--- src/rtl/apb_regfile_slave.sv ---
// APB register-file slave: DEPTH x DATA_W storage with byte strobes, programmable
// wait states, a read-only ID word at index 0 and PSLVERR on illegal accesses.
module apb_regfile_slave #(
  parameter int unsigned DATA_W   = 32,
  parameter int unsigned ADDR_W   = 8,
  parameter int unsigned DEPTH    = 16,
  parameter logic [63:0] ID_VALUE = 64'h0000_0000_A9B0_0001
) (
  input  logic                pclk,
  input  logic                preset,
  input  logic                psel,
  input  logic                penable,
  input  logic                pwrite,
  input  logic [ADDR_W-1:0]   paddr,
  input  logic [DATA_W-1:0]   pwdata,
  input  logic [DATA_W/8-1:0] pstrb,
  input  logic [3:0]          wait_cfg,
  output logic                pready,
  output logic [DATA_W-1:0]   prdata,
  output logic                pslverr
);

  localparam int unsigned BYTES = DATA_W / 8;
  localparam int unsigned OFF_W = $clog2(BYTES);
  localparam int unsigned IDX_W = (DEPTH > 1) ? $clog2(DEPTH) : 1;

  typedef enum logic [1:0] {
    IDLE = 2'd0,
    WAIT = 2'd1,
    RESP = 2'd2
  } state_t;

  state_t              state, state_d;
  logic [3:0]          cnt, cnt_d;
  logic                pready_d;
  logic                pslverr_d;
  logic [DATA_W-1:0]   prdata_d;

  logic [DATA_W-1:0]   mem [DEPTH];

  logic [ADDR_W-1:0]   word_idx;
  logic [IDX_W-1:0]    word_sel;
  logic                misaligned;
  logic                out_of_range;
  logic                illegal;
  logic [DATA_W-1:0]   rd_val;
  logic [DATA_W-1:0]   resp_data;
  logic [DATA_W-1:0]   byte_mask;
  logic                wr_en;

  // Address decode and legality, evaluated on the (stable) APB address phase
  always_comb begin
    word_idx     = ADDR_W'(paddr >> OFF_W);
    word_sel     = IDX_W'(word_idx);
    misaligned   = (paddr & ADDR_W'(BYTES - 1)) != '0;
    out_of_range = 32'(word_idx) >= DEPTH;
    illegal      = misaligned | out_of_range | (pwrite & (word_idx == '0));
  end

  // Read mux: word 0 is the constant ID, illegal reads and all writes return 0
  always_comb begin
    rd_val = '0;
    if (word_idx == '0) begin
      rd_val = DATA_W'(ID_VALUE);
    end else if (!out_of_range) begin
      rd_val = mem[word_sel];
    end
    resp_data = (pwrite || illegal) ? '0 : rd_val;
  end

  for (genvar b = 0; b < BYTES; b++) begin : g_mask
    assign byte_mask[b*8 +: 8] = {8{pstrb[b]}};
  end

  // State and response registers
  always_ff @(posedge pclk or posedge preset) begin
    if (preset) begin
      state   <= IDLE;
      cnt     <= '0;
      pready  <= 1'b0;
      pslverr <= 1'b0;
      prdata  <= '0;
    end else begin
      state   <= state_d;
      cnt     <= cnt_d;
      pready  <= pready_d;
      pslverr <= pslverr_d;
      prdata  <= prdata_d;
    end
  end

  // Next-state and next-response logic
  always_comb begin
    state_d   = state;
    cnt_d     = cnt;
    pready_d  = pready;
    pslverr_d = pslverr;
    prdata_d  = prdata;
    wr_en     = 1'b0;

    case (state)
      IDLE: begin
        pready_d  = 1'b0;
        pslverr_d = 1'b0;
        prdata_d  = '0;
        if (psel && !penable) begin
          cnt_d = wait_cfg;
          if (wait_cfg == 4'd0) begin
            state_d   = RESP;
            pready_d  = 1'b1;
            pslverr_d = illegal;
            prdata_d  = resp_data;
          end else begin
            state_d = WAIT;
          end
        end
      end

      WAIT: begin
        if (!psel) begin
          state_d = IDLE;
          cnt_d   = '0;
        end else begin
          cnt_d = cnt - 4'd1;
          if (cnt == 4'd1) begin
            state_d   = RESP;
            pready_d  = 1'b1;
            pslverr_d = illegal;
            prdata_d  = resp_data;
          end
        end
      end

      RESP: begin
        if (!psel || penable) begin
          wr_en     = psel && penable && pwrite && !illegal;
          state_d   = IDLE;
          pready_d  = 1'b0;
          pslverr_d = 1'b0;
          prdata_d  = '0;
        end
      end

      default: begin
        state_d   = IDLE;
        pready_d  = 1'b0;
        pslverr_d = 1'b0;
        prdata_d  = '0;
      end
    endcase
  end

  // Storage words; word 0 is never write-enabled because writes to it are illegal
  for (genvar w = 0; w < DEPTH; w++) begin : g_word
    always_ff @(posedge pclk or posedge preset) begin
      if (preset) begin
        mem[w] <= '0;
      end else if (wr_en && (word_sel == IDX_W'(w))) begin
        mem[w] <= (mem[w] & ~byte_mask) | (pwdata & byte_mask);
      end
    end
  end

endmodule

--- config.mk ---
export PLATFORM = asap7
export DESIGN_NAME = apb_regfile_slave
export DESIGN_NICKNAME = d
export VERILOG_FILES = /design/src/rtl/apb_regfile_slave.sv
export SDC_FILE = /design/constraint.sdc
export NUM_CORES = 1
export LEC_CHECK = 0
export ABC_AREA = 1
export BUFFER_PORTS_ARGS = -buffer_cell BUFx2_ASAP7_75t_R
export CORE_ASPECT_RATIO = 0.75
export CORE_MARGIN = 2
export CORE_UTILIZATION = 48
export CORNER = BC
export CTS_CLUSTER_DIAMETER = 40
export DETAILED_ROUTE_END_ITERATION = 10
export PLACE_DENSITY = 0.74
export SLEW_MARGIN = 20
export SYNTH_ARGS = -nofsm -noshare
export SYNTH_HDL_FRONTEND = slang
export SYNTH_SLANG_ARGS = --single-unit
export TNS_END_PERCENT = 1
--- constraint.sdc ---
# times in ps, capacitances in fF
create_clock -name pclk -period 1618 [get_ports pclk]
set_clock_uncertainty 15 [all_clocks]
set_input_delay 323.6 -clock pclk [delete_from_list [all_inputs] [get_ports pclk]]
set_output_delay 323.6 -clock pclk [all_outputs]
set_load 3 [all_outputs]
# Word-level counts from Yosys, hierarchy flattened
# Index checks and enable logic that the tools add are counted.
# classes
addsub	1
magnitude_cmp	2
eq_ne	23
mux	34
bitwise_logic	38
n_reduce_logical	34
# op_table
operator	n
$and A32 B32 Y32	17
$or A32 B32 Y32	16
$mux W32	10
$bmux W32 S4	1
$pmux W32 S3	1
$eq A4 B4 Y1 const B	8
$not A32 Y32	1
$logic_and A1 B1 Y1	20
$eq A4 B3 Y1 const B	4
$mux W1	11
$mux W2	5
$eq A4 B1 Y1 const B	2
$eq A4 B2 Y1 const B	2
$logic_not A4 Y1	2
$logic_not A8 Y1	1
$mux W4	2
$ne A2 B2 Y1 const B	4
$pmux W4 S2	1
$reduce_bool A8 Y1	1
$ge A6 B5 Y1 const B	1
$pmux W1 S3	2
$pmux W2 S3	1
$reduce_and A3 Y1	2
$ge A5 B5 Y1 const B	1
other kinds (12)	16
# word_totals
regBits	552
in_bits	53
out_inout_bits	34
elab_cells	153

# Longest topological paths before layout
# Gate-level depths: netlist of the first run.
# depth
ltp_word	10
ltp_mapped	10
mapped_depth_nobuf	8

# Least setup slack after synthesis of the first run
# OpenSTA, ideal clock, no wires.
# synth_timing
path_type	input port to flip-flop
startpoint	in paddr[2]
endpoint	reg mem[128] (netlist name)
setup_time_ps	15.0
arrival_time_ps	498.4
required_ps	1588.0
slack_ps	1089.6
cell_stages	10
path_buffers	3
path_cell_list	BUFx3 -> NOR2x2 -> NAND3x1 -> NAND2x1 -> NOR2x2 -> BUFx12f -> NAND3x2 -> BUFx3 -> OAI21x1 -> NAND2x1
# synth_between
elab_chain_cells	8
word_cells_on_any_way	11
classes_between	order compare: 1; eq/ne: 1; mux: 2; bitwise: 3; reduce/logical: 4
# synth_lines
item	line_no	text
from (decl)	14	input logic [ADDR_W-1:0] paddr,
$ge A6 B5 Y1 / $logic_not A8 Y1 (equally long branches)	56, 57	
$or A1 B1 Y1 / $and A1 B1 Y1 (equally long branches)	57	illegal = misaligned | out_of_range | (pwrite & (word_idx == '0));
$or A1 B1 Y1	57	
$logic_not A1 Y1	136	wr_en = psel && penable && pwrite && !illegal;
$logic_and A1 B1 Y1	136	
$mux W1	135	if (!psel || penable) begin
$mux W1	101	case (state)
$logic_and A1 B1 Y1 (*)	158	end else if (wr_en && (word_sel == IDX_W'(w))) begin
to (signal, indexed assignment)	159	mem[w] <= (mem[w] & ~byte_mask) | (pwdata & byte_mask);
to (decl)	39	logic [DATA_W-1:0] mem [DEPTH];
# Mark *: on every way between the ends. The rest lies on a longest branch, timed or not.
# A chain may end at the register's enable or synchronous reset.

# Final worst setup path of the first run
# layout_timing
startpoint	in paddr[3]
endpoint	reg mem[297] (netlist name)
# Same word-level chain as after synthesis.

==> run_results.csv, run 1 <==
group,metric,value,unit
power_and_ir_drop,power,0.772,mW
routing,drt_wl_total,12.0,mm
job,drv_cap,0,
worst_hold_path,min_from,"mem[453]$_DFFE_PP0P_",
final_layout,multi_input_area,254,um2
timing,period_needed,712,ps
routing,drt_iter0_drc,766,
floorplanning,start_util,0.488,
clocking,cts_buffer_depth,3,
routing,routedWlPerCell,2.92,um
global_routing,grt_use_total,0.106,
final_layout,final_area,531,um2
global_routing,m2_usage,0.271,
final_layout,nFillCells,5018,
routing,wl_m3,5.62,mm
logic_synthesis,synth_seq_cells,520,
logic_synthesis,yosys_warnings,1,
worst_setup_path,ff2ff_path_depth,6,
clocking,cts_tree,"built",
placed_design,gp_congestion,0.551,
power_and_ir_drop,ir_worst_vdd,0.00132,V
floorplanning,dieArea,1320,um2
clocking,clk_pin_slew,14,ps
clocking,ctsHtreeMaxLevel,1,
final_layout,final_cells,4109,
timing,setup_tns,0,ps
power_and_ir_drop,p_leak,268,nW
worst_setup_path,reg2reg_slack,1165,ps
routing,ant_nets,0,
floorplanning,rows,102,
clocking,cts-resized-gates,0,
logic_synthesis,netlist_area,500,um2
floorplanning,die_h,31.9,um
final_layout,seq_area,197,um2
power_and_ir_drop,intPower,0.474,mW
worst_setup_path,cp-start-kind,"primary input",
power_and_ir_drop,switching_share,0.386,
worst_setup_path,crit_path_end_kind,"flip-flop",
worst_hold_path,hold_class,"reg2reg",
clocking,cts_setup_buffers,0,
global_routing,grt_max_degree,102,
routing,wl_m4,1.55,mm
placed_design,pre_cts_ws,800,ps
global_routing,first_global_vias,28751,
floorplanning,core,1020,um2
power_and_ir_drop,p_seq_frac,0.355,
logic_synthesis,netlist_instances,3497,
worst_setup_path,worstSetupPathType,"in2reg",
timing,slew_violations,0,
final_layout,fin_nets,3886,
final_layout,drive_gt1_frac,0.0600,
clocking,clockRootBuffer,"BUFx8",
timing,layout_setup_ws,906,ps
timing,worst_slew_pin_slew,309,ps
power_and_ir_drop,comb_power_share,0.174,
final_layout,area_growth,6.25,%
timing,hold_ws,29.9,ps
global_routing,m4_usage,0.0231,
power_and_ir_drop,power_density,1450,nW/um2
logic_synthesis,synth.avg_cell_area,0.143,um2
placed_design,io_buffers,86,
worst_hold_path,hold_depth,3,
run_status,outcome,"finished clean",
global_routing,grt_overflow,0,
global_routing,grt.busiest_layer,"M2",
routing,firstDrtPassIters,4,
placed_design,dpl.hpwl,6.75,mm
logic_synthesis,ys_types,30,
logic_synthesis,synth_ff_type,"DFFASRHQNx1",
placed_design,dp_cells,4050,
clocking,postCtsHoldBufs,0,
timing,rsz0062_at_grt,"no",
clocking,clkLatencyLatePin,80,ps
routing,num_vias,33310,
timing,slew_headroom,0.0334,
timing,timing.fmax,1410,MHz
worst_setup_path,r2r_end,"mem[46]$_DFFE_PP0P_",
global_routing,grt_pass1_wl,17.6,mm
routing,drt-m2-wl,4.50,mm
logic_synthesis,async_flop_share,1.00,
clocking,cts_num_sinks,520,
routing,vias_per_cell,8.11,
worst_setup_path,crit_arrival,755,ps
floorplanning,die_w,41.3,um
power_and_ir_drop,p_switching,0.298,mW
final_layout,final_core_util,0.518,
worst_setup_path,r2r_start,"state[0]$_DFFE_PP0P_",
clocking,cts_buffers,27,
worst_setup_path,crit_path_max_fanout,42,
placed_design,place_area,517,um2
floorplanning,num_io_pins,87,
final_layout,insertedDiodeCount,0,
routing,remaining_drc_errors,0,
logic_synthesis,synth_seq_area_share,0.394,
worst_setup_path,required,1661,ps
timing,setup-violations-final,0,
global_routing,grt_use_m3,0.204,
power_and_ir_drop,clock_power_share,0.470,
worst_hold_path,holdPathEnd,"mem[453]$_DFFE_PP0P_",
timing,finalHoldViolCount,0,
timing,timing.final.crit_share,0.440,
==> routing by layer <==
| metal | part of all wire | vias up |
|---|---|---|
| M6 | 0.00017 | 0 |
| M1 | - | 11406 |
| M3 | 0.47 | 2482 |
| M2 | 0.37 | 19224 |
| M7 | 0 | - |
| M4 | 0.13 | 194 |
| M5 | 0.029 | 4 |
==> cells in the mapped netlist, types with 10 or more instances <==
library cell,instances,area share
NAND3x2,11,0.0064
NOR2x1,50,0.0087
OAI22x1,23,0.0067
BUFx3,72,0.013
AOI22x1,188,0.055
NAND3x1,490,0.16
NAND2x1,604,0.11
AO21x1,106,0.019
DFFASRHQNx1,520,0.39
AND3x1,24,0.0042
BUFx2,265,0.039
OAI21x1,552,0.13
INVx1,540,0.047
NOR3x2,10,0.0058
==> sequential cells by signal, indices dropped and copies added, names as in the netlist <==
register and count:
state 2, prdata 32, pready 1, cnt 4, pslverr 1, mem 480
==> cell usage in the layout (no fill, tap or decap), types with 6 or more instances in the layout <==
master,n
BUFx12,6
TIEHIx1,520
NAND3x2,16
NOR3x2,15
BUFx16f,35
INVx3,9
OAI22x1,23
DFFASRHQNx1,520
AO22x1,6
NOR2x1,48
NAND2x1,603
INVx1,535
BUFx6f,15
BUFx2,82
AOI22x1,188
OAI21x1,552
BUFx8,6
BUFx3,13
AO21x1,106
AND3x1,24
NAND3x1,485
==> power groups by stage <==
stage               combinational (mW)  sequential, mW  clock [mW]
floorplan                        0.120           0.280           0
global placement                 0.131           0.282           0
detailed placement               0.133           0.282           0
CTS                              0.132           0.275       0.364
global route                     0.140           0.274       0.377
finish                           0.135           0.274       0.363
==> how the worst max path moves through the flow <==
stage / start / end / slack (ps) / cells after the start
3_3_place_gp: paddr[3] / mem[313]$_DFFE_PP0P_ / 805 / 7
2_1_floorplan: preset / cnt[0]$_DFFE_PP0P_ / 278 / 1
3_5_place_dp: paddr[3] / mem[299]$_DFFE_PP0P_ / 800 / 7
4_1_cts: paddr[3] / mem[299]$_DFFE_PP0P_ / 879 / 7
5_1_grt: paddr[3] / mem[296]$_DFFE_PP0P_ / 904 / 8
6_report: paddr[3] / mem[297]$_DFFE_PP0P_ / 906 / 8
==> cell type report <==
class                      instances  area share
clock buffer                      36      0.0191
clock inverter                    13     0.00255
inverter                         543      0.0451
multi-input combinational       2093       0.479
sequential                       520       0.371
tap                              256      0.0141
tie                              520      0.0428
timing repair buffer             128      0.0264
==> critical path, cell delays in order <==
cell and delay [ps]:
BUFx2 22, INVx1 76, NOR2x2 62, BUFx6f 36
BUFx16f 25, NAND3x2 100, OAI21x1 18, NAND2x1 15
==> kinds of logic (layout without fill, tap and decap cells) <==
logic type,after synthesis,after routing,synth area share
buffers and inverters,883,720,0.0999
AOI/OAI and AO/OA,887,887,0.213
other,1,520,0.0000875
DFF,520,520,0.394
and+or+nand+nor,1206,1206,0.292
No activity file was read; power rests on OpenSTA's default activity.
==> run 2: changes to the inputs <==
Settings changed: ABC_AREA 1 to 0.
Clock period 1618 ps to 716 ps, I/O delays scaled along.
==> run_results.csv, run 2 <==
group,metric,value,unit
routing,remaining_drc_errors,0,
clocking,clk_pin_slew,14,ps
routing,routedWlPerCell,2.68,um
logic_synthesis,synth_seq_area_share,0.494,
floorplanning,die_w,37.3,um
worst_setup_path,crit_path_max_fanout,89,
worst_setup_path,worstSetupPathType,"in2reg",
final_layout,top_register,"mem",
power_and_ir_drop,comb_power_share,0.145,
final_layout,largest_registers,"mem: 480 flops, prdata: 32 flops, cnt: 4 flops",
routing,firstDrtPassIters,6,
job,drv_cap,0,
timing,timing.fmax,2060,MHz
timing,worst_slew_pin_slew,253,ps
logic_synthesis,ys_types,32,
logic_synthesis,async_flop_share,1.00,
power_and_ir_drop,p_switching,0.559,mW
final_layout,seq_area,197,um2
logic_synthesis,yosys.cell_count.top_type,"DFFASRHQNx1",
logic_synthesis,synth_seq_cells,520,
final_layout,insertedDiodeCount,0,
worst_setup_path,cp-start-kind,"primary input",
global_routing,first_global_vias,23405,
clocking,cts_setup_buffers,0,
logic_synthesis,yosys_warnings,1,
timing,slew_headroom,0.210,
worst_setup_path,crit_path_end_kind,"flip-flop",
floorplanning,dieArea,1080,um2
logic_synthesis,netlist_area,399,um2
final_layout,final_cell_mix,"DFFASRHQNx1, TIEHIx1, NAND2x1, OA21x2, AO21x1",
timing,period_needed,486,ps
power_and_ir_drop,power_density,4220,nW/um2
final_layout,drive_gt1_frac,0.278,
global_routing,grt_pass1_wl,13.7,mm
clocking,clockRootBuffer,"BUFx8",
global_routing,grt_overflow,0,
power_and_ir_drop,clock_power_share,0.395,
global_routing,grt_use_total,0.0987,
placed_design,io_buffers,86,
final_layout,nFillCells,4150,
power_and_ir_drop,ir_worst_vdd,0.00288,V
timing,setup_tns,0,ps
logic_synthesis,synth_common_cells,"DFFASRHQNx1, NAND2x1, OA21x2",
routing,drt_wl_total,9.14,mm
final_layout,fin_nets,3221,
power_and_ir_drop,p_leak,242,nW
power_and_ir_drop,intPower,1.25,mW
timing,rsz0062_at_grt,"no",
floorplanning,num_io_pins,87,
timing,finalHoldViolCount,0,
timing,layout_setup_ws,230,ps
worst_setup_path,crit_arrival,537,ps
routing,ant_nets,0,
clocking,cts-resized-gates,0,
run_status,outcome,"finished clean",
clocking,cts_tree,"built",
global_routing,grt_max_degree,127,
clocking,cts_buffer_depth,3,
timing,slew_violations,0,
floorplanning,rows,91,
routing,drt_iter0_drc,888,
logic_synthesis,netlist_instances,2747,
logic_synthesis,synth.avg_cell_area,0.145,um2
clocking,postCtsHoldBufs,0,
placed_design,pre_cts_ws,214,ps
power_and_ir_drop,p_seq_frac,0.459,
clocking,clkLatencyLatePin,79,ps
timing,setup-violations-final,0,
logic_synthesis,synth_top_area_cell,"DFFASRHQNx1",
routing,vias_per_cell,8.16,
logic_synthesis,synth_ff_type,"DFFASRHQNx1",
timing,timing.final.crit_share,0.679,
logic_synthesis,synth_top_cell_area_share,0.494,
final_layout,largest_register_ffs,480,
worst_setup_path,required,767,ps
final_layout,area_growth,7.48,%
placed_design,gp_congestion,0.563,
clocking,cts_buffers,25,
clocking,cts_num_sinks,520,
logic_synthesis,synth_area_leaders,"DFFASRHQNx1, OA21x2, NAND2x1",
floorplanning,start_util,0.489,
worst_hold_path,hold_class,"reg2reg",
routing,num_vias,27834,
floorplanning,core,816,um2
floorplanning,die_h,29.0,um
clocking,ctsHtreeMaxLevel,1,
final_layout,multi_input_area,174,um2
power_and_ir_drop,switching_share,0.309,
placed_design,dpl.hpwl,5.76,mm
run 2: path summary, 6_finish.rpt:
check                      cells past startpoint  slack [ps]               endpoint                  from
setup / recovery                               9         230  prdata[7]$_DFFE_PP0P_              paddr[3]
hold / removal                                 1          24    pslverr$_DFFE_PP0P_   pslverr$_DFFE_PP0P_
setup reg to reg                               6         360   mem[477]$_DFFE_PP0P_  state[0]$_DFFE_PP0P_
hold reg to reg                                1          24    pslverr$_DFFE_PP0P_   pslverr$_DFFE_PP0P_
max in group asynchronous                      4         413   mem[348]$_DFFE_PP0P_                preset
min in group asynchronous                      2          56    mem[15]$_DFFE_PP0P_                preset
run 2: cell families (layout without fill, tap and decap cells):
group | after synthesis | after routing | synth area share
buffers and inverters | 459 | 375 | 0.0709
AND/OR/NAND/NOR | 703 | 703 | 0.156
other | 1 | 520 | 0.000110
flip-flops | 520 | 520 | 0.494
AO/OA/AOI/OAI | 1064 | 1064 | 0.279
run 2: metrics by stage:
| stage | std cells | power (mW) | util | hold slack, ps | instance area (um2) |
|---|---|---|---|---|---|
| final | 3410 | 1.81 | 0.526 | 23.7 | 429 |
| after floorplan | 3266 | 1.10 | - | 22.1 | 422 |
| after global routing | 3410 | 1.86 | 0.526 | 25.1 | 429 |
| after global placement | 3366 | 1.11 | 0.514 | 23.7 | 419 |
| after detailed placement | 3366 | 1.11 | 0.514 | 23.9 | 419 |
| after CTS | 3407 | 1.81 | 0.525 | 24.0 | 428 |
run 2: area by class of cell:
cell class,count,area share
well taps,228,0.0155
clock inverters,8,0.00156
multi-input cells,1767,0.405
clock buffers,33,0.0200
inverters,224,0.0231
repair buffers,110,0.0225
tie cells,520,0.0530
flip-flops and latches,520,0.459
run 2: critical path: stages:
cell and delay [ps]:
BUFx8 24, BUFx3 61, BUFx6f 43, BUFx16f 33, OA211x2 48, OR3x1 21, AND3x1 12, AO221x1 21
AO32x1 23
run 2: power groups by stage:
stage	sequential (mW)	clock, mW	combinational [mW]
after global routing	0.832	0.748	0.277
after detailed placement	0.854	0	0.259
after global placement	0.854	0	0.258
after CTS	0.833	0.720	0.259
after floorplan	0.873	0	0.224
final	0.833	0.717	0.264
run 2: routing by layer:
metal / GRT usage / vias up / routed length [um]
M3: 0.182 / 2218 / 4100
M7: 0 / - / 0
M5: 0.0116 / 11 / 187
M2: 0.264 / 15843 / 3430
M1: - / 9618 / -
M6: 0.000950 / 0 / 15
M4: 0.0277 / 144 / 1410
==> run 3: changes to the inputs <==
Clock period 716 ps to 450 ps, I/O delays scaled along.
==> run_results.csv, run 3 (synthesis gave the netlist of run 2 again) <==
group,metric,value,unit
run_status,outcome,"finished clean",
routing,remaining_drc_errors,0,
timing,setup-violations-final,0,
clocking,ctsHtreeMaxLevel,1,
final_layout,final_core_util,0.530,
worst_setup_path,cp_slowest_stage_delay,43,ps
global_routing,first_global_vias,23743,
final_layout,drive_gt1_frac,0.283,
floorplanning,die_h,29.0,um
floorplanning,rows,91,
power_and_ir_drop,p_leak,244,nW
global_routing,grt_pass1_wl,14.0,mm
final_layout,top_register,"mem",
timing,setup_tns,0,ps
final_layout,final_area,432,um2
worst_setup_path,crit_path_max_fanout,66,
timing,worst_slew_pin_slew,262,ps
clocking,postCtsHoldBufs,0,
routing,vias_per_cell,8.17,
floorplanning,core,816,um2
routing,drt-m2-wl,3.40,mm
worst_setup_path,cp_slowest_cell,"AND2x4",
routing,drt_iter0_drc,902,
timing,period_needed,363,ps
global_routing,grt_overflow,0,
clocking,clockRootBuffer,"BUFx8",
timing,slew_violations,0,
clocking,cts_setup_buffers,0,
clocking,clkLatencyLatePin,77,ps
clocking,cts_buffer_depth,3,
power_and_ir_drop,ir_worst_vdd,0.00372,V
floorplanning,die_w,37.3,um
timing,slew_headroom,0.182,
clocking,cts_num_sinks,520,
final_layout,area_growth,8.21,%
global_routing,grt_use_total,0.100,
final_layout,largest_registers,"mem: 480 flops, prdata: 32 flops, cnt: 4 flops",
timing,timing.fmax,2750,MHz
timing,rsz0062_at_grt,"no",
worst_hold_path,hold_class,"in2async",
timing,timing.final.crit_share,0.808,
worst_setup_path,crit_buf_inv,2,
worst_setup_path,cp_top_family,"simple AND/OR/NAND/NOR gates",
global_routing,grt_max_degree,90,
placed_design,dpl.hpwl,5.88,mm
worst_setup_path,path_cells,"BUFx8, NOR2x1, AOI21x1, AND3x1, BUFx3, AND2x4, NAND2x1, OA21x2",
placed_design,place_area,421,um2
placed_design,gp_congestion,0.574,
floorplanning,num_io_pins,87,
final_layout,final_cell_mix,"DFFASRHQNx1, TIEHIx1, NAND2x1, OA21x2, AO21x1",
power_and_ir_drop,power,3.04,mW
worst_setup_path,crit_arrival,407,ps
clocking,cts-resized-gates,0,
worst_setup_path,cp-start-kind,"primary input",
clocking,cts_buffers,26,
worst_setup_path,worstSetupPathType,"in2reg",
floorplanning,dieArea,1080,um2
final_layout,fin_nets,3238,
final_layout,insertedDiodeCount,0,
routing,num_vias,28042,
placed_design,io_buffers,86,
job,drv_cap,0,
final_layout,nFillCells,4203,
timing,finalHoldViolCount,0,
final_layout,largest_register_ffs,480,
routing,routedWlPerCell,2.69,um
routing,firstDrtPassIters,5,
routing,ant_nets,0,
power_and_ir_drop,power_density,7030,nW/um2
floorplanning,start_util,0.489,
routing,drt_wl_total,9.24,mm
clocking,cts_tree,"built",
worst_setup_path,crit_path_end_kind,"flip-flop",
clocking,clk_pin_slew,14,ps
routing,wl_m4,1.54,mm
routing,wl_m3,4.13,mm
worst_setup_path,required,494,ps
routing,top_layer_used,"M6",
[run 3: cell type report]
class / count / area [um2] / area share
Multi-Input combinational cell: 1767 / 174 / 0.402
Tap cell: 228 / 6.65 / 0.0154
Timing Repair Buffer: 126 / 10.3 / 0.0239
Inverter: 224 / 10.0 / 0.0231
Clock buffer: 43 / 10.7 / 0.0249
Sequential cell: 520 / 197 / 0.456
Clock inverter: 4 / 0.685 / 0.00159
Tie cell: 520 / 22.7 / 0.0526
[run 3: per-layer routing]
metal | track usage | vias to the layer above
M1 | - | 9657
M2 | 0.265 | 15852
M3 | 0.185 | 2387
M4 | 0.0340 | 140
M5 | 0.0108 | 6
M6 | 0 | 0
M7 | 0 | -
[run 3: stage by stage]
stage	cells	setup WS, ps	hold slack, ps
after global routing	3432	80.4	1.91
after CTS	3432	112	5.28
after global placement	3385	45.0	23.2
after floorplan	3266	16.1	22.1
after detailed placement	3385	40.3	24.3
final	3432	86.5	5.76
[run 3: final timing paths]
path | from | endpoint | slack [ps] | depth (start not counted)
worst min register to register | pslverr$_DFFE_PP0P_ | pslverr$_DFFE_PP0P_ | 24 | 1
min in group pclk | pwrite | pslverr$_DFFE_PP0P_ | 16 | 3
worst min-delay path | preset | mem[14]$_DFFE_PP0P_ | 6 | 2
worst max-delay path | paddr[3] | mem[253]$_DFFE_PP0P_ | 87 | 8
worst max register to register | state[1]$_DFFE_PP0P_ | mem[253]$_DFFE_PP0P_ | 102 | 7
max in group asynchronous | preset | mem[253]$_DFFE_PP0P_ | 266 | 3
[run 3: power breakdown]
group          internal [mW]  switching (mW)  leakage, nW
sequential              1.30          0.0201         61.3
clock                  0.674           0.617         10.9
combinational          0.146           0.276          172
total                   2.12           0.913          244
